Note: the PDK is modified. The flow below ran on IHP SG13G2 with a modified .lib file, in which the cells' delays, pin capacitances and power were randomly rescaled. The results are therefore not those of the original IHP SG13G2. The other PDK files (.lef, .gds, wire RC) are unchanged.

===== config.mk =====
export PLATFORM = ihp-sg13g2
export DESIGN_NAME = rgb2gray_stream
export DESIGN_NICKNAME = d
export VERILOG_FILES = /design/src/rtl/rgb2gray_stream.sv
export SDC_FILE = /design/constraint.sdc
export NUM_CORES = 1
export LEC_CHECK = 0
export BUFFER_PORTS_ARGS = -buffer_cell sg13g2_buf_4
export CAP_MARGIN = 20
export CORE_MARGIN = 24
export CORE_UTILIZATION = 45
export CTS_CLUSTER_SIZE = 4
export DETAILED_ROUTE_END_ITERATION = 12
export LIB_FILES = /design/modified/sg13g2_stdcell_typ_1p20V_25C.lib
export PLACE_DENSITY_LB_ADDON = 0.25
export SETUP_SLACK_MARGIN = 0.02
export SLEW_MARGIN = 20
export SYNTH_ARGS = -nofsm -noshare
export SYNTH_HDL_FRONTEND = slang
export SYNTH_SLANG_ARGS = --single-unit

===== constraint.sdc =====
create_clock -name pclk -period 3.4 [get_ports pclk]
set_input_delay 0.17 -clock pclk [delete_from_list [all_inputs] [get_ports pclk]]
set_output_delay 0.17 -clock pclk [all_outputs]
set_load 0.05 [all_outputs]

===== src/rtl/rgb2gray_stream.sv =====
// Two-stage valid/ready RGB-to-gray converter with runtime mode select and sideband passthrough.
// Optional threshold output (thresh / out_bin) is built only when RGB2GRAY_THRESH_EN is defined.
`default_nettype none

module rgb2gray_stream #(
    parameter int CW  = 4,
    parameter int OW  = 4,
    parameter int SBW = 3
) (
    input  logic              pclk,
    input  logic              rst,
    input  logic [1:0]        mode,
    input  logic              in_valid,
    output logic              in_ready,
    input  logic [3*CW-1:0]   in_rgb,
    input  logic [SBW-1:0]    in_sb,
    output logic              out_valid,
    input  logic              out_ready,
    output logic [OW-1:0]     out_gray,
    output logic [SBW-1:0]    out_sb
`ifdef RGB2GRAY_THRESH_EN
    ,
    input  logic [OW-1:0]     thresh,
    output logic              out_bin
`endif
);

    localparam int SW = CW + 2;
    localparam int WW = CW + 8;

    localparam logic [1:0] MODE_SUM   = 2'd0;
    localparam logic [1:0] MODE_LUMA  = 2'd1;
    localparam logic [1:0] MODE_MAX   = 2'd2;
    localparam logic [1:0] MODE_GREEN = 2'd3;

    function automatic logic [CW-1:0] max3(
        input logic [CW-1:0] a,
        input logic [CW-1:0] b,
        input logic [CW-1:0] c
    );
        logic [CW-1:0] m;
        m = (a > b) ? a : b;
        return (m > c) ? m : c;
    endfunction

    logic              adv_s;
    logic [CW-1:0]     ch_r_s;
    logic [CW-1:0]     ch_g_s;
    logic [CW-1:0]     ch_b_s;
    logic [SW-1:0]     sum_s;
    logic [WW-1:0]     wsum_s;
    logic [CW-1:0]     g_s;

    logic              s1_valid_d, s1_valid_q;
    logic [1:0]        s1_mode_d,  s1_mode_q;
    logic [SBW-1:0]    s1_sb_d,    s1_sb_q;
    logic [SW-1:0]     s1_sum_d,   s1_sum_q;
    logic [WW-1:0]     s1_wsum_d,  s1_wsum_q;
    logic [CW-1:0]     s1_max_d,   s1_max_q;
    logic [CW-1:0]     s1_g_d,     s1_g_q;

    logic              out_valid_d, out_valid_q;
    logic [OW-1:0]     out_gray_d,  out_gray_q;
    logic [SBW-1:0]    out_sb_d,    out_sb_q;
`ifdef RGB2GRAY_THRESH_EN
    logic              out_bin_d,   out_bin_q;
`endif

    // Low bits dropped by the shifts/truncation are intentionally discarded.
    logic              unused_bits_s;

    assign adv_s    = !out_valid_q || out_ready;
    assign in_ready = rst || adv_s;

    assign ch_r_s = in_rgb[3*CW-1 -: CW];
    assign ch_g_s = in_rgb[2*CW-1 -: CW];
    assign ch_b_s = in_rgb[CW-1:0];

    // Stage-1 arithmetic on the incoming pixel.
    always_comb begin
        sum_s  = {2'b00, ch_r_s} + {2'b00, ch_g_s} + {2'b00, ch_b_s};
        wsum_s = ({8'd0, ch_r_s} * {{CW{1'b0}}, 8'd77})
               + ({8'd0, ch_g_s} * {{CW{1'b0}}, 8'd150})
               + ({8'd0, ch_b_s} * {{CW{1'b0}}, 8'd29});
    end

    // Stage-1 next state: load on advance, data only for a valid pixel.
    always_comb begin
        s1_valid_d = s1_valid_q;
        s1_mode_d  = s1_mode_q;
        s1_sb_d    = s1_sb_q;
        s1_sum_d   = s1_sum_q;
        s1_wsum_d  = s1_wsum_q;
        s1_max_d   = s1_max_q;
        s1_g_d     = s1_g_q;
        if (adv_s) begin
            s1_valid_d = in_valid;
            if (in_valid) begin
                s1_mode_d = mode;
                s1_sb_d   = in_sb;
                s1_sum_d  = sum_s;
                s1_wsum_d = wsum_s;
                s1_max_d  = max3(ch_r_s, ch_g_s, ch_b_s);
                s1_g_d    = ch_g_s;
            end else begin
                s1_mode_d = s1_mode_q;
            end
        end else begin
            s1_valid_d = s1_valid_q;
        end
    end

    // Gray value selected by the mode captured with the pixel.
    always_comb begin
        case (s1_mode_q)
            MODE_SUM:   g_s = s1_sum_q[SW-1:2];
            MODE_LUMA:  g_s = s1_wsum_q[WW-1:8];
            MODE_MAX:   g_s = s1_max_q;
            MODE_GREEN: g_s = s1_g_q;
            default:    g_s = {CW{1'b0}};
        endcase
    end

    assign unused_bits_s = ^{1'b0, s1_sum_q[1:0], s1_wsum_q[7:0], g_s};

    // Stage-2 next state: bubbles clear the valid bit, data holds.
    always_comb begin
        out_valid_d = out_valid_q;
        out_gray_d  = out_gray_q;
        out_sb_d    = out_sb_q;
`ifdef RGB2GRAY_THRESH_EN
        out_bin_d   = out_bin_q;
`endif
        if (adv_s) begin
            out_valid_d = s1_valid_q;
            if (s1_valid_q) begin
                out_gray_d = g_s[CW-1 -: OW];
                out_sb_d   = s1_sb_q;
`ifdef RGB2GRAY_THRESH_EN
                out_bin_d  = (g_s[CW-1 -: OW] >= thresh);
`endif
            end else begin
                out_sb_d = out_sb_q;
            end
        end else begin
            out_valid_d = out_valid_q;
        end
    end

    // Pipeline registers with synchronous reset.
    always_ff @(posedge pclk) begin
        if (rst) begin
            s1_valid_q  <= 1'b0;
            s1_mode_q   <= 2'd0;
            s1_sb_q     <= {SBW{1'b0}};
            s1_sum_q    <= {SW{1'b0}};
            s1_wsum_q   <= {WW{1'b0}};
            s1_max_q    <= {CW{1'b0}};
            s1_g_q      <= {CW{1'b0}};
            out_valid_q <= 1'b0;
            out_gray_q  <= {OW{1'b0}};
            out_sb_q    <= {SBW{1'b0}};
`ifdef RGB2GRAY_THRESH_EN
            out_bin_q   <= 1'b0;
`endif
        end else begin
            s1_valid_q  <= s1_valid_d;
            s1_mode_q   <= s1_mode_d;
            s1_sb_q     <= s1_sb_d;
            s1_sum_q    <= s1_sum_d;
            s1_wsum_q   <= s1_wsum_d;
            s1_max_q    <= s1_max_d;
            s1_g_q      <= s1_g_d;
            out_valid_q <= out_valid_d;
            out_gray_q  <= out_gray_d;
            out_sb_q    <= out_sb_d;
`ifdef RGB2GRAY_THRESH_EN
            out_bin_q   <= out_bin_d;
`endif
        end
    end

    assign out_valid = out_valid_q;
    assign out_gray  = out_gray_q;
    assign out_sb    = out_sb_q;
`ifdef RGB2GRAY_THRESH_EN
    assign out_bin   = out_bin_q;
`endif

endmodule

`default_nettype wire


===== ihp-sg13g2_excerpts/config.mk =====
# Excerpt of ihp-sg13g2/config.mk
# A value set with ?= is a default, which the design's own settings replace.
export DONT_USE_CELLS += \
sg13g2_lgcp_1 \
sg13g2_sighold \
sg13g2_slgcp_1 \
sg13g2_dfrbp_2
export IO_PLACER_V ?= Metal2
export IO_PLACER_H ?= Metal3
export MIN_ROUTING_LAYER    ?= Metal2
export MAX_ROUTING_LAYER    ?= Metal5

===== ihp-sg13g2_excerpts/tech.lef =====
# Excerpt of ihp-sg13g2/lef/sg13g2_tech.lef
LAYER Metal2
  TYPE ROUTING ;
  DIRECTION VERTICAL ;
  PITCH 0.48 ;
  WIDTH 0.20 ;
END Metal2
LAYER Metal3
  TYPE ROUTING ;
  DIRECTION HORIZONTAL ;
  PITCH 0.42 ;
  WIDTH 0.20 ;
END Metal3
LAYER Metal4
  TYPE ROUTING ;
  DIRECTION VERTICAL ;
  PITCH 0.48 ;
  WIDTH 0.20 ;
END Metal4
LAYER Metal5
  TYPE ROUTING ;
  DIRECTION HORIZONTAL ;
  PITCH 0.42 ;
  WIDTH 0.20 ;
END Metal5
# Excerpt of ihp-sg13g2/lef/sg13g2_stdcell.lef
SITE CoreSite
  CLASS CORE ;
  SIZE 0.48 BY 3.78 ;
END CoreSite

===== ihp-sg13g2_excerpts/setRC.tcl =====
# Excerpt of ihp-sg13g2/setRC.tcl
# kohm/um and pF/um, for estimates until the routed wires are extracted.
set_layer_rc -layer Metal2 -resistance 2.53519E-03 -capacitance 1.69121E-04
set_layer_rc -layer Metal3 -resistance 1.54329E-03 -capacitance 1.82832E-04
set_layer_rc -layer Metal4 -resistance 6.31424E-04 -capacitance 1.66454E-04
set_layer_rc -layer Metal5 -resistance 6.84051E-04 -capacitance 8.57431E-05
set_wire_rc -signal -resistance 2.07259E-03 -capacitance 1.73072E-04
set_wire_rc -clock -resistance 2.48603E-03 -capacitance 1.44812E-04

===== ihp-sg13g2_excerpts/modified/cells.lib =====
/* modified .lib: these are not the original PDK's values */
/* Excerpt of the modified library that the flow read. It holds, for a selection of cell families,
   the type with the most instances after synthesis of run 1. Some cells of the worst setup path
   after synthesis of run 1 are included. Some of that path's arcs have their delay table, with only
   the index points near the path's slews and loads. Where several tables fit an arc's edges, the
   slowest sets its delay; tables that set no delay on this path are left out. Further tables are
   examples, with their first few index points only. Other cells, attributes and tables are omitted.
   */
/* /design/modified/sg13g2_stdcell_typ_1p20V_25C.lib (modified) */
library (sg13g2_stdcell_typ_1p20V_25C) {
  delay_model : table_lookup;
  capacitive_load_unit (1,pf);
  leakage_power_unit : "1pW";
  time_unit : "1ns";
  voltage_unit : "1V";
  nom_voltage : 1.2;
  power_lut_template (POWER_7x7ds1) {
    variable_1 : input_transition_time;
    variable_2 : total_output_net_capacitance;
  }
  lu_table_template (TIMING_DELAY_7x7ds1) {
    variable_1 : input_net_transition;
    variable_2 : total_output_net_capacitance;
  }
  power_lut_template (passive_POWER_7x1ds1) {
    variable_1 : input_transition_time;
  }
  cell (sg13g2_a21oi_1) {
    area : 9.072;
    cell_leakage_power : 203.769;
    pin (Y) {
      direction : "output";
      function : "!((A1*A2)+B1)";
      max_capacitance : 0.3;
      internal_power () {
        related_pin : "B1";
        rise_power (POWER_7x7ds1) {
          index_1 ("0.0186, 0.0966");
          index_2 ("0.001, 0.0234");
          values ( \
            "0.0025355, 0.00304138", \
            "0.00246829, 0.00276001" \
          );
        }
      }
    }
    pin (A1) {
      direction : "input";
      capacitance : 0.00304406;
      rise_capacitance : 0.00301578;
      fall_capacitance : 0.00307234;
    }
    pin (A2) {
      direction : "input";
      capacitance : 0.00307998;
      rise_capacitance : 0.00312678;
      fall_capacitance : 0.00303319;
    }
    pin (B1) {
      direction : "input";
      capacitance : 0.00290707;
      rise_capacitance : 0.00297829;
      fall_capacitance : 0.00283587;
    }
  }
  cell (sg13g2_a21oi_2) {
    area : 14.5152;
    pin (Y) {
      direction : "output";
      function : "!((A1*A2)+B1)";
      max_capacitance : 0.6;
      timing () {
        related_pin : "A2";
        timing_sense : negative_unate;
        timing_type : combinational;
        cell_rise (TIMING_DELAY_7x7ds1) {
          index_1 ("0.0186, 0.0966");
          index_2 ("0.001, 0.0468, 0.078");
          values ( \
            "0.0413063, 0.150436, 0.223603", \
            "0.0636244, 0.177273, 0.250544" \
          );
        }
      }
    }
    pin (A1) {
      direction : "input";
      capacitance : 0.00587117;
      rise_capacitance : 0.00581569;
      fall_capacitance : 0.00592664;
    }
    pin (A2) {
      direction : "input";
      capacitance : 0.00614108;
      rise_capacitance : 0.00623307;
      fall_capacitance : 0.00604909;
    }
    pin (B1) {
      direction : "input";
      capacitance : 0.00569651;
      rise_capacitance : 0.00583947;
      fall_capacitance : 0.00555355;
    }
  }
  cell (sg13g2_and2_1) {
    area : 9.072;
    cell_leakage_power : 165.132;
    pin (X) {
      direction : "output";
      function : "(A*B)";
      max_capacitance : 0.3;
    }
    pin (A) {
      direction : "input";
      capacitance : 0.00249171;
      rise_capacitance : 0.00249348;
      fall_capacitance : 0.00248993;
    }
    pin (B) {
      direction : "input";
      capacitance : 0.0024854;
      rise_capacitance : 0.00253771;
      fall_capacitance : 0.00243309;
    }
  }
  cell (sg13g2_and3_1) {
    area : 12.7008;
    pin (X) {
      direction : "output";
      function : "(A*B*C)";
      max_capacitance : 0.3;
      timing () {
        related_pin : "C";
        timing_sense : positive_unate;
        timing_type : combinational;
        cell_rise (TIMING_DELAY_7x7ds1) {
          index_1 ("0.0186, 0.0966");
          index_2 ("0.001, 0.0234");
          values ( \
            "0.105025, 0.18189", \
            "0.13464, 0.212171" \
          );
        }
      }
    }
    pin (A) {
      direction : "input";
      capacitance : 0.00248501;
      rise_capacitance : 0.00247803;
      fall_capacitance : 0.00249197;
    }
    pin (B) {
      direction : "input";
      capacitance : 0.00246412;
      rise_capacitance : 0.0025054;
      fall_capacitance : 0.00242284;
    }
    pin (C) {
      direction : "input";
      capacitance : 0.00247203;
      rise_capacitance : 0.00252508;
      fall_capacitance : 0.00241898;
    }
  }
  cell (sg13g2_buf_1) {
    area : 7.2576;
    cell_leakage_power : 174.301;
    pin (X) {
      direction : "output";
      function : "A";
      max_capacitance : 0.3;
    }
    pin (A) {
      direction : "input";
      capacitance : 0.00251236;
      rise_capacitance : 0.00254493;
      fall_capacitance : 0.0024798;
    }
  }
  cell (sg13g2_buf_16) {
    area : 45.36;
    pin (X) {
      direction : "output";
      function : "A";
      max_capacitance : 4.8;
      timing () {
        related_pin : "A";
        timing_sense : positive_unate;
        timing_type : combinational;
        cell_fall (TIMING_DELAY_7x7ds1) {
          index_1 ("0.0186, 0.0966, 0.174");
          index_2 ("0.001, 0.3744");
          values ( \
            "0.0593355, 0.121786", \
            "0.0941476, 0.157815", \
            "0.117261, 0.182848" \
          );
        }
      }
    }
    pin (A) {
      direction : "input";
      capacitance : 0.0189254;
      rise_capacitance : 0.0192427;
      fall_capacitance : 0.018608;
    }
  }
  cell (sg13g2_dfrbpq_1) {
    area : 48.9888;
    cell_leakage_power : 765.774;
    pin (Q) {
      direction : "output";
      function : "IQ";
      max_capacitance : 0.3;
      timing () {
        related_pin : "CLK";
        timing_sense : non_unate;
        timing_type : rising_edge;
        cell_rise (TIMING_DELAY_7x7ds1) {
          index_1 ("0.0186, 0.0966");
          index_2 ("0.001, 0.0234");
          values ( \
            "0.134428, 0.190538", \
            "0.166739, 0.223344" \
          );
        }
      }
    }
    pin (CLK) {
      direction : "input";
      capacitance : 0.00279738;
      rise_capacitance : 0.00299904;
      fall_capacitance : 0.0025621;
      internal_power () {
        rise_power (passive_POWER_7x1ds1) {
          index_1 ("0.0186, 0.0966");
          values ( \
            "0.0199947, 0.0192955" \
          );
        }
      }
    }
    pin (D) {
      direction : "input";
      capacitance : 0.00143382;
      rise_capacitance : 0.00142363;
      fall_capacitance : 0.00144402;
    }
    pin (RESET_B) {
      direction : "input";
      capacitance : 0.00513753;
      rise_capacitance : 0.00514756;
      fall_capacitance : 0.00512916;
    }
    ff (IQ,IQN) {
      clear : "RESET_B'";
      clocked_on : "CLK";
      next_state : "D";
    }
  }
  cell (sg13g2_inv_1) {
    area : 5.4432;
    cell_leakage_power : 105.215;
    pin (Y) {
      direction : "output";
      function : "!(A)";
      max_capacitance : 0.3;
      timing () {
        related_pin : "A";
        timing_sense : negative_unate;
        timing_type : combinational;
        cell_rise (TIMING_DELAY_7x7ds1) {
          index_1 ("0.0186, 0.0966");
          index_2 ("0.001, 0.0234, 0.039");
          values ( \
            "0.0220042, 0.0908397, 0.137107", \
            "0.0426217, 0.136296, 0.184406" \
          );
        }
      }
    }
    pin (A) {
      direction : "input";
      capacitance : 0.00321154;
      rise_capacitance : 0.0032695;
      fall_capacitance : 0.0031536;
    }
  }
  cell (sg13g2_mux2_1) {
    area : 18.144;
    cell_leakage_power : 298.07;
    pin (X) {
      direction : "output";
      function : "(!S*A0)+(S*A1)";
      max_capacitance : 0.3;
      timing () {
        related_pin : "A0";
        timing_sense : positive_unate;
        timing_type : combinational;
        cell_rise (TIMING_DELAY_7x7ds1) {
          index_1 ("0.0186, 0.0966, 0.174");
          index_2 ("0.001, 0.0234, 0.039");
          values ( \
            "0.0427694, 0.0810001, 0.105031", \
            "0.0619949, 0.100406, 0.124489", \
            "0.0750777, 0.113972, 0.138132" \
          );
        }
      }
    }
    pin (A0) {
      direction : "input";
      capacitance : 0.00278055;
      rise_capacitance : 0.00282301;
      fall_capacitance : 0.00273808;
    }
    pin (A1) {
      direction : "input";
      capacitance : 0.00288461;
      rise_capacitance : 0.0029269;
      fall_capacitance : 0.00284232;
    }
    pin (S) {
      direction : "input";
      capacitance : 0.00505031;
      rise_capacitance : 0.00509659;
      fall_capacitance : 0.00500403;
    }
  }
  cell (sg13g2_nand2_1) {
    area : 7.2576;
    cell_leakage_power : 135.68;
    pin (Y) {
      direction : "output";
      function : "!(A*B)";
      max_capacitance : 0.3;
      timing () {
        related_pin : "B";
        timing_sense : negative_unate;
        timing_type : combinational;
        cell_fall (TIMING_DELAY_7x7ds1) {
          index_1 ("0.0186, 0.0966");
          index_2 ("0.001, 0.0234");
          values ( \
            "0.0245426, 0.0897225", \
            "0.0417861, 0.115542" \
          );
        }
      }
      internal_power () {
        related_pin : "B";
        rise_power (POWER_7x7ds1) {
          index_1 ("0.0186, 0.0966");
          index_2 ("0.001, 0.0234, 0.039");
          values ( \
            "0.0020716, 0.00222829, 0.00220208", \
            "0.00190959, 0.00208372, 0.00208924" \
          );
        }
      }
    }
    pin (A) {
      direction : "input";
      capacitance : 0.0026262;
      rise_capacitance : 0.00266415;
      fall_capacitance : 0.00258824;
    }
    pin (B) {
      direction : "input";
      capacitance : 0.00271009;
      rise_capacitance : 0.00281739;
      fall_capacitance : 0.00260278;
    }
  }
  cell (sg13g2_nor2_1) {
    area : 7.2576;
    cell_leakage_power : 90.3866;
    pin (Y) {
      direction : "output";
      function : "!(A+B)";
      max_capacitance : 0.3;
    }
    pin (A) {
      direction : "input";
      capacitance : 0.00218929;
      rise_capacitance : 0.00216877;
      fall_capacitance : 0.00220981;
    }
    pin (B) {
      direction : "input";
      capacitance : 0.00210172;
      rise_capacitance : 0.00215479;
      fall_capacitance : 0.00204864;
    }
  }
  cell (sg13g2_nor4_2) {
    area : 21.7728;
    pin (Y) {
      direction : "output";
      function : "!(A+B+C+D)";
      max_capacitance : 0.6;
      timing () {
        related_pin : "A";
        timing_sense : negative_unate;
        timing_type : combinational;
        cell_rise (TIMING_DELAY_7x7ds1) {
          index_1 ("0.0186, 0.0966, 0.174");
          index_2 ("0.001, 0.0468");
          values ( \
            "0.0956354, 0.332058", \
            "0.117528, 0.354423", \
            "0.13185, 0.371222" \
          );
        }
      }
    }
    pin (A) {
      direction : "input";
      capacitance : 0.00414639;
      rise_capacitance : 0.00409849;
      fall_capacitance : 0.00419429;
    }
    pin (B) {
      direction : "input";
      capacitance : 0.00411636;
      rise_capacitance : 0.00410386;
      fall_capacitance : 0.00412884;
    }
    pin (C) {
      direction : "input";
      capacitance : 0.00408388;
      rise_capacitance : 0.00410411;
      fall_capacitance : 0.00406366;
    }
    pin (D) {
      direction : "input";
      capacitance : 0.00398446;
      rise_capacitance : 0.00411745;
      fall_capacitance : 0.00385147;
    }
  }
  cell (sg13g2_o21ai_1) {
    area : 9.072;
    cell_leakage_power : 159.566;
    pin (Y) {
      direction : "output";
      function : "!((A1+A2)*B1)";
      max_capacitance : 0.3;
      timing () {
        related_pin : "A1";
        timing_sense : negative_unate;
        timing_type : combinational;
        cell_fall (TIMING_DELAY_7x7ds1) {
          index_1 ("0.0186, 0.0966, 0.174, 0.3294");
          index_2 ("0.001, 0.0234");
          values ( \
            "0.0305862, 0.0933134", \
            "0.0483201, 0.116526", \
            "0.0593248, 0.136157", \
            "0.0735702, 0.168002" \
          );
        }
      }
    }
    pin (A1) {
      direction : "input";
      capacitance : 0.00249495;
      rise_capacitance : 0.00256349;
      fall_capacitance : 0.0024264;
    }
    pin (A2) {
      direction : "input";
      capacitance : 0.00247204;
      rise_capacitance : 0.00261038;
      fall_capacitance : 0.00233371;
    }
    pin (B1) {
      direction : "input";
      capacitance : 0.00237513;
      rise_capacitance : 0.00244172;
      fall_capacitance : 0.00230853;
    }
  }
  cell (sg13g2_or2_1) {
    area : 9.072;
    cell_leakage_power : 193.024;
    pin (X) {
      direction : "output";
      function : "(A+B)";
      max_capacitance : 0.3;
      timing () {
        related_pin : "A";
        timing_sense : positive_unate;
        timing_type : combinational;
        cell_rise (TIMING_DELAY_7x7ds1) {
          index_1 ("0.0186, 0.0966, 0.174");
          index_2 ("0.001, 0.0234, 0.039");
          values ( \
            "0.0332564, 0.0721812, 0.0978067", \
            "0.0551829, 0.0944165, 0.120073", \
            "0.0693232, 0.10907, 0.134702" \
          );
        }
      }
    }
    pin (A) {
      direction : "input";
      capacitance : 0.00249344;
      rise_capacitance : 0.00248389;
      fall_capacitance : 0.00250297;
    }
    pin (B) {
      direction : "input";
      capacitance : 0.00232009;
      rise_capacitance : 0.00237245;
      fall_capacitance : 0.00226772;
    }
  }
  cell (sg13g2_tiehi) {
    area : 7.2576;
    cell_leakage_power : 68.518;
    pin (L_HI) {
      direction : "output";
      function : "1";
    }
  }
  cell (sg13g2_xnor2_1) {
    area : 14.5152;
    cell_leakage_power : 186.976;
    pin (Y) {
      direction : "output";
      function : "!(A^B)";
      max_capacitance : 0.3;
    }
    pin (A) {
      direction : "input";
      capacitance : 0.0059591;
      rise_capacitance : 0.00599428;
      fall_capacitance : 0.00592392;
    }
    pin (B) {
      direction : "input";
      capacitance : 0.00539361;
      rise_capacitance : 0.00541619;
      fall_capacitance : 0.00537103;
    }
  }
  cell (sg13g2_xor2_1) {
    area : 14.5152;
    pin (X) {
      direction : "output";
      function : "(A^B)";
      max_capacitance : 0.3;
      timing () {
        related_pin : "A";
        timing_sense : positive_unate;
        timing_type : combinational;
        when : "!B";
        cell_rise (TIMING_DELAY_7x7ds1) {
          index_1 ("0.0186, 0.0966, 0.174");
          index_2 ("0.001, 0.0234");
          values ( \
            "0.0725538, 0.207696", \
            "0.109789, 0.244247", \
            "0.134948, 0.268768" \
          );
        }
      }
    }
    pin (A) {
      direction : "input";
      capacitance : 0.00608999;
      rise_capacitance : 0.00616247;
      fall_capacitance : 0.00601749;
    }
    pin (B) {
      direction : "input";
      capacitance : 0.00544375;
      rise_capacitance : 0.00552978;
      fall_capacitance : 0.00535772;
    }
  }
}

Results with the modified .lib:
## Word-level counts from Yosys, hierarchy flattened

Index checks and enable logic that the tools add are counted.

| word-level totals | value |
|---|---|
| ROM bits | 0 |
| input port bits | 21 |
| memories kept | 0 |
| word-level logic and storage cells | 31 |
| RAM bits | 0 |
| output and inout port bits | 9 |
| register bits | 40 |
| latch bits | 0 |

| operators by class | value |
|---|---|
| multipliers | 3 |
| magnitude comparators | 2 |
| equal/unequal tests | 3 |
| shift operators | 0 |
| mux-type cells | 3 |
| add/subtract/negate cells | 4 |
| reduce and logical (&&, ||, !) cells | 6 |
| bitwise operators | 0 |
| divide/modulo/power cells | 0 |

Operators by type and width:

| kind | number |
|---|---|
| $mul 4x7->11 const B | 2 |
| $pmux 4 s4 | 1 |
| $add 11x12->12 | 1 |
| $add 12x9->12 | 1 |
| $mul 4x5->9 const B | 1 |
| $gt 4x4->1 | 2 |
| $mux 4 | 2 |
| $add 5x4->6 | 1 |
| $add 4x4->5 | 1 |
| $eq 2x2->1 const B | 2 |
| $reduce_and 2->1 | 2 |
| $eq 2x1->1 const B | 1 |
| $logic_not 2->1 | 1 |
| $logic_or 1x1->1 | 2 |
| $logic_not 1->1 | 1 |

## Longest topological paths before layout

Gate-level depths: netlist of run 1.

| depth | value |
|---|---|
| depth after elaboration | 4 |
| depth in mapped cells | 19 |
| mapped depth without buffers | 15 |

## Worst setup path before layout of run 1

No wires, ideal clock.

| path | value |
|---|---|
| path kind | in2reg |
| start point | input in_rgb[9] |
| end point | register s1_wsum_q[9] |
| library setup time | 104 ps |
| cell stages on the path | 18 |
| path slack | 1,496 ps |
| arrival | 1,800 ps |
| path buffers | 3 |
| cell sequence | buf_16 -> and2_2 -> buf_8 -> a22oi_1 -> a221oi_1 -> nor4_2 -> xnor2_1 -> xor2_1 -> and3_1 -> o21ai_1 -> buf_4 -> a21o_1 -> a221oi_1 -> o21ai_1 -> a22oi_1 -> xnor2_1 -> nand2_1 -> a21oi_2 |

| on the way | value |
|---|---|
| longest elaborated chain between the ends | 3 |

RTL lines:

| what | line | text |
|---|---|---|
| from (decl) | 15 | `input logic [3*CW-1:0] in_rgb,` |
| $mul 4x7->11 | 82 | `wsum_s = ({8'd0, ch_r_s} * {{CW{1'b0}}, 8'd77})` |
| $add 11x12->12 | 83 | `+ ({8'd0, ch_g_s} * {{CW{1'b0}}, 8'd150})` |
| $add 12x9->12 | 84 | `+ ({8'd0, ch_b_s} * {{CW{1'b0}}, 8'd29});` |
| to (signal assigned) | 157 | `s1_wsum_q <= {WW{1'b0}};` |
| to (signal assigned) | 171 | `s1_wsum_q <= s1_wsum_d;` |
| to (decl) | 58 | `logic [WW-1:0] s1_wsum_d, s1_wsum_q;` |

No other way between the ends.
A chain may end at the register's enable or synchronous reset.

## Final worst setup path of run 1

| path | value |
|---|---|
| start point | input in_rgb[7] |
| end point | register s1_wsum_q[9] |

| on the way | value |
|---|---|
| longest elaborated chain between the ends | 3 |

RTL lines:

| what | line |
|---|---|
| $mul 4x7->11 | 83 |
| $add 11x12->12 | 83 |
| $add 12x9->12 | 84 |

No other way between the ends.

## Cells and area after synthesis of run 1, for the excerpt's cell types

Cells by type:

| library cell | number | total area (µm²) |
|---|---|---|
| nand2_1 | 100 | 725.8 |
| a21oi_1 | 58 | 526.2 |
| nor2_1 | 55 | 399.2 |
| o21ai_1 | 51 | 462.7 |
| buf_1 | 34 | 246.8 |
| xnor2_1 | 33 | 479.0 |
| dfrbpq_1 | 30 | 1,469.7 |
| inv_1 | 22 | 119.8 |
| and2_1 | 12 | 108.9 |
| or2_1 | 12 | 108.9 |
| xor2_1 | 11 | 159.7 |
| mux2_1 | 6 | 108.9 |
| and3_1 | 5 | 63.5 |
| buf_16 | 3 | 136.1 |
| nor4_2 | 1 | 21.8 |
| a21oi_2 | 1 | 14.5 |
| tiehi | 1 | 7.3 |
| types not in the excerpt (21) | 152 | 1,819.1 |
| all cells | 587 | 6,977.4 |

## Worst setup path after synthesis of run 1, arc by arc

No wires, ideal clock.

| launch | value |
|---|---|
| path kind | in2reg |
| input arrival | 0.1700 ns |

Arcs:

| library cell | arc | transitions | slew at the input (ns) | load (pF) | arc delay (ns) | output arrival (ns) |
|---|---|---|---|---|---|---|
| buf_16 | A -> X | fall -> fall | 0.0000 | 0.0228 | 0.0547 | 0.2247 |
| and2_2 | B -> X | fall -> fall | 0.0185 | 0.0094 | 0.0880 | 0.3126 |
| buf_8 | A -> X | fall -> fall | 0.0311 | 0.0227 | 0.0721 | 0.3847 |
| a22oi_1 | A2 -> Y | fall -> rise | 0.0230 | 0.0107 | 0.0968 | 0.4815 |
| a221oi_1 | B1 -> Y | rise -> fall | 0.1035 | 0.0042 | 0.0764 | 0.5579 |
| nor4_2 | A -> Y | fall -> rise | 0.0626 | 0.0076 | 0.1420 | 0.6999 |
| xnor2_1 | B -> Y | rise -> rise | 0.1084 | 0.0110 | 0.1435 | 0.8434 |
| xor2_1 | A -> X | rise -> rise | 0.1311 | 0.0055 | 0.1480 | 0.9914 |
| and3_1 | C -> X | rise -> rise | 0.0824 | 0.0026 | 0.1346 | 1.1260 |
| o21ai_1 | A1 -> Y | rise -> fall | 0.0317 | 0.0039 | 0.0419 | 1.1679 |
| buf_4 | A -> X | fall -> fall | 0.0308 | 0.0142 | 0.0728 | 1.2407 |
| a21o_1 | A2 -> X | fall -> fall | 0.0248 | 0.0030 | 0.0881 | 1.3288 |
| a221oi_1 | A2 -> Y | fall -> rise | 0.0226 | 0.0074 | 0.1433 | 1.4721 |
| o21ai_1 | A1 -> Y | rise -> fall | 0.1301 | 0.0031 | 0.0598 | 1.5319 |
| a22oi_1 | A2 -> Y | fall -> rise | 0.0333 | 0.0054 | 0.0753 | 1.6072 |
| xnor2_1 | B -> Y | rise -> rise | 0.0692 | 0.0028 | 0.0954 | 1.7026 |
| nand2_1 | B -> Y | rise -> fall | 0.0624 | 0.0060 | 0.0500 | 1.7526 |
| a21oi_2 | A2 -> Y | fall -> rise | 0.0353 | 0.0014 | 0.0471 | 1.7997 |

| end of the path | value |
|---|---|
| arrival | 1.7997 ns |
| required time | 3.2957 ns |
| path slack | 1.4960 ns |

Results with the modified .lib:
==> results of run 1 <==
==> metrics by stage <==
| stage | hold WS [ns] | total power (µW) | setup WS [ns] |
|---|---|---|---|
| final | 0.0793 | 1710 | 1.15 |
| after global routing | 0.0621 | 1780 | 0.974 |
| after CTS | 0.0723 | 1710 | 1.19 |
| after detailed placement | 0.234 | 1450 | 0.977 |
| after global placement | 0.229 | 1430 | 1.08 |
| after floorplan | 0.222 | 1360 | 1.50 |
==> how the worst min path moves through the flow <==
stage                            startpoint                       end  slack, ns
floorplan           s1_sb_q[0]$_SDFFE_PP0P_    out_sb[0]$_SDFFE_PP0P_       0.22
global placement    s1_sb_q[2]$_SDFFE_PP0P_    out_sb[2]$_SDFFE_PP0P_       0.23
detailed placement  s1_sb_q[2]$_SDFFE_PP0P_    out_sb[2]$_SDFFE_PP0P_       0.23
CTS                                     rst  out_gray[0]$_SDFFE_PP0P_       0.07
global route                            rst  out_gray[0]$_SDFFE_PP0P_       0.06
finish                                  rst  out_gray[0]$_SDFFE_PP0P_       0.08
==> metal layers <==
metal,part of all wire,wire (µm),GRT usage
Metal5,0,0,0
Metal4,0.068,1020,0.00153
Metal3,0.41,6100,0.0941
Metal2,0.52,7860,0.198
==> critical path, delay by kind of cell <==
family	cells	cell delay (ns)
AOI/OAI and AO/OA	8	0.83
xor gates and xnor gates	3	0.47
buffers and inverters	4	0.52
and+or+nand+nor	3	0.36
==> sequential cells by signal (all words and copies together) (netlist names) <==
register / flops
out_gray: 4
out_sb: 3
out_valid: 1
s1_g_q: 4
s1_max_q: 4
s1_mode_q: 2
s1_sb_q: 3
s1_sum_q: 4
s1_valid_q: 1
s1_wsum_q: 4
==> power groups by stage <==
| stage | registers, µW | logic (µW) | clock network [µW] |
|---|---|---|---|
| 6_report | 940 | 501 | 266 |
| 5_1_grt | 942 | 555 | 285 |
| 4_1_cts | 940 | 498 | 271 |
| 3_5_place_dp | 949 | 496 | 0 |
| 3_3_place_gp | 949 | 483 | 0 |
| 2_1_floorplan | 949 | 414 | 0 |
==> cells by family (layout without fill, tap and decap cells) <==
| group | Yosys count | in the layout |
|---|---|---|
| XOR/XNOR | 44 | 44 |
| flip-flops | 30 | 30 |
| other | 1 | 30 |
| buffers and inverters | 76 | 111 |
| AND/OR/NAND/NOR | 264 | 264 |
| multiplexers | 10 | 10 |
| AO/OA/AOI/OAI | 162 | 162 |
==> cells in the mapped netlist, drive strengths merged <==
cell	instances
nor2b	13
nor2	55
tiehi	1
inv	22
or2	13
nand3b	4
or4	1
a221oi	14
a21oi	59
a22oi	20
nor4	5
nand2	100
a21o	18
or3	2
and3	5
xnor2	33
nand2b	12
and4	3
mux2	6
and2	13
nand3	14
nor3	20
xor2	11
dfrbpq	30
nand4	4
o21ai	51
buf	54
mux4	4
==> area by class of cell <==
type | instances | area share
multi-input combinational | 480 | 0.636
sequential | 30 | 0.196
timing repair buffer | 78 | 0.104
tie | 30 | 0.0290
clock buffer | 11 | 0.0198
inverter | 22 | 0.0160
==> impl_metrics.toml, run 1 <==
[setup_path]
reg2reg_slack_ns = 2.34
r2r-start = "out_valid$_SDFFE_PP0P_"
crit_start = "in_rgb[7]"
path_cells = "buf_4 -> buf_1 -> buf_1 -> inv_1 -> a22oi_1 -> a221oi_1 -> nor4_2 -> xnor2_1 -> xor2_1 -> and3_1 -> o21ai_1 -> a21o_1 -> a221oi_1 -> o21ai_1 -> a22oi_1 -> xnor2_1 -> nand2_1 -> a21oi_2"
start_kind = "primary input"
cp.arrival_ns = 2.36
crit_fanout = 8
worstReg2RegEnd = "s1_mode_q[0]$_SDFFE_PP0P_"
end_kind = "flop"
endpoint = "s1_wsum_q[9]$_SDFFE_PP0P_"
worstRegToRegCells = 7
critPathSlowestCell = "buf_1"
slowest_delay_ns = 0.19
crit_type = "in2reg"
required_ns = 3.51

[global_routing]
grt_pass1_vias = 4034
antenna_found_initial = 0
grt_usage = 0.0703
grt_max_degree = 9
grt_pass1_wl_um = 24800
overflow = 0

[route]
wire_per_inst_um = 23.0
vias_per_cell = 6.46
post-route-drc-count = 0
drt-initial-drc-count = 287
dr_total_vias = 4206
ant_nets = 0
firstDrtPassIters = 5
routed_wl_um = 15000

[synthesis]
synthMuxAreaShare = 0.0374
ys_seq_area_frac = 0.211
syn_inst = 587
yosys.area.top_type = "dfrbpq_1"
yosysWarnings = 1
synth-simple-area-share = 0.318
synth_comb_area_leader = "simple AND/OR/NAND/NOR gates"
ys_ff_latch = 30
synth.distinct_cells = 38
synthesis.area_mm2 = 0.00698
netlist.area_leader.share = 0.211
avgSynthCellArea_um2 = 11.9
synth_compound_area_frac = 0.237
synth_xor_area_frac = 0.0915
synth_area_leaders = "dfrbpq_1 (21%), nand2_1 (10%), a21oi_1 (7.5%)"

[finish]
multi_input_area_mm2 = 0.00477
stdcell_count = 651
fin_area_mm2 = 0.00750
seq_area_mm2 = 0.00147
final_layout_size_suffix_gt1_frac = 0.0707
areaGrowthSynthToFinish_pct = 7.51
final_common_cell = "nand2_1"
final_cell_mix = "nand2_1 (100), a21oi_1 (58), nor2_1 (55)"
antenna_cells = 0
num-fill-cells = 948
final_core_util = 0.499
fin_nets = 672

[clock_network]
htree_levels = 3
clk_latency_ns = 0.21
cts_tree = "done"
cts_setup_buffers = 0
ctsHoldBuffers = 0
clock-root-buffer = "buf_4"
cts_resized = 0
clkSlewWorstSetupHoldPaths_ns = 0.04
cts_buffers = 9
clk_path_buf_depth = 2
cts.sinks = 30

[pwr]
pwr-share-clk = 0.156
intPower_uw = 1360
p_switching_uw = 347
power_frac_seq = 0.551
power_density_mw_per_mm2 = 228
ir_drop_uv = 5730
p_leak_uw = 0.612
p_comb_frac = 0.294
swShare = 0.204

[timing]
final_hold_viol_count = 0
fmax_mhz = 444
worst_pin_slew_ns = 0.460
min_period_ns = 2.25
skew_ns = 0.00271
slew_viol_final = 0
period_share = 0.663
fanout_violations = 0
rsz0062_at_grt = "no"
setup_tns_ns = 0
setup_violations = 0
slew_headroom = 0.817

[floorplanning]
taps = 0
fp.dieW_um = 173
initial_core_util = 0.464
core_mm2 = 0.0150
ioPinCount = 30
die_height_um = 173
rows = 32
dieArea_mm2 = 0.0298

[hold_path]
min-delay-path-class = "in2reg"
hold_depth = 2

[placed_design]
hpwlAfterDp_um = 12300
gp_congestion = 0.469
dp.cells = 640
portBuffers = 29
placed_area_mm2 = 0.00735

[run_status]
status = "finished, final reports clean"

[job]
cap_violations = 0
Power figures use the tool's default switching activity.
==> run 2: changes to the inputs <==
Settings changed: ABC_AREA set to 1.
Clock period 3.4 ns to 2 ns, I/O delays scaled along.
Results with the modified .lib:
==> run 2 against run 1 <==
Effect of this change:
- design area is 12% lower
- critical endpoint is now s1_wsum_q[10]$_SDFFE_PP0P_
- sequential power rose by 71%
- clock power increased by 70%
- die area is 9.1% lower
- combinational power up 62%
- utilization up 0.18 points
- clock skew up 0.0016 ns
- power rose by 69%
- register-to-register slack lost 1.3 ns
- flip-flop and latch count did not move
- critical path type unchanged
==> impl_metrics.toml, run 2 <==
[finish]
final_common_cell = "nand2_1"
final_layout_size_suffix_gt1_frac = 0.145
multi_input_area_mm2 = 0.00380
final_cell_mix = "nand2_1 (130), nand3_1 (61), o21ai_1 (53)"
seq_area_mm2 = 0.00147
num-fill-cells = 836
antenna_cells = 0
stdcell_count = 602
fin_nets = 623
areaGrowthSynthToFinish_pct = 8.02

[setup_path]
cp.arrival_ns = 1.60
crit_fanout = 6
end_kind = "flop"
crit_type = "in2reg"
start_kind = "primary input"
required_ns = 2.11

[timing]
setup_violations = 0
min_period_ns = 1.49
fanout_violations = 0
period_share = 0.745
worst_pin_slew_ns = 0.223
rsz0062_at_grt = "no"
final_hold_viol_count = 0
timing.hold.ws_ns = 0.0270
fmax_mhz = 671
skew_ns = 0.00429
setup_tns_ns = 0
slew_viol_final = 0
slew_headroom = 0.911

[route]
firstDrtPassIters = 5
routed_wl_um = 11400
metal3_wirelength_um = 5280
ant_nets = 0
dr_total_vias = 3398
metal2_length_um = 5780
drt-initial-drc-count = 155
wl_metal4_um = 341
vias_per_cell = 5.64
post-route-drc-count = 0
wire_per_inst_um = 18.9

[clock_network]
htree_levels = 3
clkSlewWorstSetupHoldPaths_ns = 0.04
clk_latency_ns = 0.21
clk_path_buf_depth = 2
cts_tree = "done"
cts.sinks = 30
cts_buffers = 9
clock-root-buffer = "buf_4"
cts_resized = 0
cts_setup_buffers = 0
ctsHoldBuffers = 0

[floorplanning]
fp.dieW_um = 164
rows = 30
die_height_um = 164
initial_core_util = 0.463
ioPinCount = 30
dieArea_mm2 = 0.0271
taps = 0
core_mm2 = 0.0132

[placed_design]
dp.cells = 591
hpwlAfterDp_um = 9610
portBuffers = 29
gp_congestion = 0.454

[job]
cap_violations = 0

[synthesis]
yosysWarnings = 1
synthTopCellsByCount = "nand2_1 (130), nand3_1 (61), o21ai_1 (53), inv_1 (49), a21oi_1 (42)"
avgSynthCellArea_um2 = 11.3
synth.distinct_cells = 36
netlist.area_leader.share = 0.241
synth_flop_cell = "dfrbpq_1"
syn_inst = 539
ys_ff_latch = 30
ys_seq_area_frac = 0.241
synthesis.area_mm2 = 0.00611
yosys.area.top_type = "dfrbpq_1"
yosys.cell_count.top_type = "nand2_1"
synth_area_leaders = "dfrbpq_1 (24%), nand2_1 (15%), nand3_1 (9.1%)"

[pwr]
power_density_mw_per_mm2 = 437
ir_drop_uv = 7580
total_power_uw = 2880
p_leak_uw = 0.542

[global_routing]
grt_pass1_vias = 3419
grt_usage = 0.0602
overflow = 0
grt_pass1_wl_um = 19400
antenna_found_initial = 0
grt_max_degree = 9

[run_status]
status = "finished, final reports clean"

[hold_path]
min-delay-path-class = "in2reg"
==> run 2: changes by cell type after synthesis, moves of 16 or more <==
cell	before	now
nand3_1	14	61
a22oi_1	20	0
buf_1	34	8
nor2_1	55	32
nand2_1	100	130
inv_1	22	49
nand2_2	0	19
a21oi_1	58	42
==> run 2: worst max-delay path, cell delays in order <==
cell	delay [ns]
buf_4	0.08
inv_4	0.04
buf_1	0.12
nand2_1	0.06
nand3_1	0.03
nand2_1	0.05
xnor2_1	0.16
xnor2_1	0.15
nand3_1	0.16
nand3_1	0.09
inv_2	0.04
a21oi_2	0.06
nor2_1	0.05
nor2_1	0.05
nand3_1	0.09
nand3_1	0.04
nand3_1	0.07
nand2_2	0.04
nand3_1	0.05
nand2_2	0.03
nor2b_2	0.02
nor2b_2	0.03
==> run 2: power breakdown <==
part	switching, µW	internal, µW
Sequential	19.0	1590
Combinational	437	377
Clock	148	304
Total	603	2280
==> run 2: logic make-up after synthesis <==
group                     share of synthesized area
xor gates and xnor gates                     0.0547
and+or+nand+nor                               0.405
other                                       0.00119
AOI/OAI and AO/OA                             0.162
buffers and inverters                         0.136
DFF                                           0.241
==> run 2: worst paths after layout <==
path                                               start                    endpoint  slack, ns  depth (start not counted)
worst min register to register  s1_sum_q[5]$_SDFFE_PP0P_    s1_sum_q[5]$_SDFFE_PP0P_       0.24                          2
worst min-delay path                                 rst    s1_max_q[1]$_SDFFE_PP0P_       0.03                          2
worst max-delay path                           in_rgb[2]  s1_wsum_q[10]$_SDFFE_PP0P_       0.51                         22
worst max register to register    out_valid$_SDFFE_PP0P_  s1_wsum_q[11]$_SDFFE_PP0P_       1.06                          7
==> run 2: per-layer routing <==
metal | GRT usage | part of all wire | vias up
Metal1 | - | - | 1857
Metal2 | 0.144 | 0.51 | 1461
Metal3 | 0.100 | 0.46 | 80
Metal4 | 0.000677 | 0.030 | 0
Metal5 | 0 | 0 | -
==> run 2: through the flow <==
| step | setup slack (ns) | area, µm² | utilization |
|---|---|---|---|
| floorplan | 0.629 | 6320 | - |
| global placement | 0.357 | 6450 | 0.489 |
| detailed placement | 0.323 | 6450 | 0.489 |
| CTS | 0.536 | 6600 | 0.501 |
| global route | 0.327 | 6600 | 0.501 |
| finish | 0.511 | 6600 | 0.501 |
==> run 2: final cells by class <==
class                      instances  area share
clock buffer                      11      0.0226
inverter                          64      0.0646
multi-input combinational        422       0.576
sequential                        30       0.223
tie                               30      0.0330
timing repair buffer              45      0.0814
==> run 3: changes to the inputs <==
Settings changed: ABC_AREA 1 to 0.
Clock period 2 ns to 1.3 ns, I/O delays scaled along.
Results with the modified .lib:
==> run 3 against run 2 <==
Effect of this change:
- the flow now finishes with violations (setup timing)
- setup slack worse by 0.97 ns
- clock power up 50%
- first-iteration DRC count up 94%
- combinational power rose by 120%
- wire length grew 44%
- register-to-register slack got worse by 0.59 ns
- die area rose by 10%
- critical path depth shrank 5
- final cell count grew 35%
- critical endpoint is now s1_wsum_q[9]$_SDFFE_PP0P_
- largest cell class unchanged
==> impl_metrics.toml, run 3 (same netlist as run 1, synthesis figures left out) <==
[clock_network]
cts_tree = "done"
clk_path_buf_depth = 2
cts.sinks = 30
clkSlewWorstSetupHoldPaths_ns = 0.03
clock-root-buffer = "buf_4"
clk_latency_ns = 0.20
htree_levels = 3
cts_buffers = 9

[placed_design]
placed_area_mm2 = 0.00859
dp.cells = 783
gp_congestion = 0.478
portBuffers = 29
hpwlAfterDp_um = 13600

[setup_path]
worstRegToRegCells = 6
path_delay_family = "compound AO/OA/AOI/OAI gates"
end_kind = "flop"
crit_fanout = 7
crit_type = "in2reg"
path_cells = "buf_16 -> and2_2 -> a22oi_1 -> buf_1 -> a221oi_1 -> nor4_2 -> xnor2_1 -> xor2_1 -> and3_1 -> o21ai_1 -> a21o_1 -> a221oi_1 -> o21ai_1 -> a22oi_1 -> xnor2_1 -> nand2_1 -> a21oi_2"
slowest_delay_ns = 0.18
critPathSlowestCell = "nor4_2"
start_kind = "primary input"
critPathBufInv = 2
cp.arrival_ns = 1.86
cp_num_cells = 17
required_ns = 1.40

[finish]
antenna_cells = 0
areaGrowthSynthToFinish_pct = 30.2
final_cell_mix = "buf_1 (165), nand2_1 (100), a21oi_1 (58)"
fin_nets = 833
num-fill-cells = 872
fin_area_mm2 = 0.00908
stdcell_count = 812
seq_area_mm2 = 0.00147
final_common_cell = "buf_1"
multi_input_area_mm2 = 0.00482
final_layout_size_suffix_gt1_frac = 0.123

[floorplanning]
core_mm2 = 0.0150
dieArea_mm2 = 0.0298
ioPinCount = 30
taps = 0
fp.dieW_um = 173
die_height_um = 173
initial_core_util = 0.464
rows = 32

[global_routing]
antenna_found_initial = 0
grt_usage = 0.0749
grt_pass1_vias = 4453
grt_pass1_wl_um = 26800
grt_max_degree = 9
overflow = 0

[hold_path]
hold_depth = 3
min-delay-path-class = "in2reg"

[route]
post-route-drc-count = 0
vias_per_cell = 5.86
wire_per_inst_um = 20.3
firstDrtPassIters = 4
routed_wl_um = 16500
ant_nets = 0
dr_total_vias = 4762
drt-initial-drc-count = 301

[timing]
worst_pin_slew_ns = 0.237
period_share = 1.36
setup_violations = 4
rsz0062_at_grt = "yes"
min_period_ns = 1.76
final_hold_viol_count = 0
fmax_mhz = 567
setup_ws_ns = -0.463
skew_ns = 0.00272
slew_viol_final = 0
fanout_violations = 0
timing.hold.ws_ns = 0.0115
slew_headroom = 0.906

[pwr]
ir_drop_uv = 15000
p_leak_uw = 0.532
total_power_uw = 4910
power_density_mw_per_mm2 = 540

[run_status]
failed_checks = "setup timing"
status = "finished, violations left"

[job]
cap_violations = 0
-- run 3: changes by cell type in the layout (fill, tap and decap cells not counted), sizes merged, moves of 20 or more --
cell   change
buf      +190
nand2     -49
nand3     -47
inv       -42
a22oi     +20
nor2      +20
-- run 3: final cells by class --
cell class | instances | share of cell area
multi-input combinational | 480 | 0.530
sequential | 30 | 0.162
clock buffer | 11 | 0.0164
tie | 30 | 0.0240
inverter | 22 | 0.0138
timing repair buffer | 239 | 0.254
-- run 3: where the power goes --
group | switching (µW) | internal [µW]
clock network | 211 | 467
registers | 29.2 | 2430
logic | 750 | 1020
total | 990 | 3920
-- run 3: path summary, 6_finish.rpt --
| path | slack [ns] | end | from |
|---|---|---|---|
| setup / recovery | -0.46 | s1_wsum_q[9]$_SDFFE_PP0P_ | in_rgb[6] |
| hold / removal | 0.01 | s1_mode_q[0]$_SDFFE_PP0P_ | mode[0] |
| setup reg to reg | 0.47 | s1_max_q[1]$_SDFFE_PP0P_ | out_valid$_SDFFE_PP0P_ |
| hold reg to reg | 0.24 | s1_sum_q[5]$_SDFFE_PP0P_ | s1_sum_q[5]$_SDFFE_PP0P_ |
-- run 3: worst register-to-register path, stage by stage (launching register included) --
cell	delay [ns]
dfrbpq_1	0.15
nand2b_1	0.07
and2_1	0.12
buf_1	0.13
buf_1	0.14
nor2_1	0.04
nor3_1	0.07
-- run 3: stage by stage --
stage / TNS [ns] / utilization / setup WS, ns
floorplan: -1.59 / - / -0.426
global placement: -2.68 / 0.572 / -0.535
detailed placement: -3.45 / 0.572 / -0.680
CTS: -1.48 / 0.591 / -0.425
global route: -2.11 / 0.604 / -0.575
finish: -1.67 / 0.604 / -0.463
-- run 3: repair_timing --
action | in CTS | in global routing
setup buffers | 3 | 11
pin swaps | 7 | 13
hold buffers | 2 | 2
endpoints found under the setup margin | 7 | 7
hold endpoints to repair | 2 | 2
gates resized for setup | 11 | 22
-- run 3: per-layer routing --
layer	track usage	up-vias	wire, µm
Metal1	-	2452	-
Metal2	0.205	2131	9220
Metal3	0.106	176	6490
Metal4	0.000306	3	740
Metal5	0	-	15
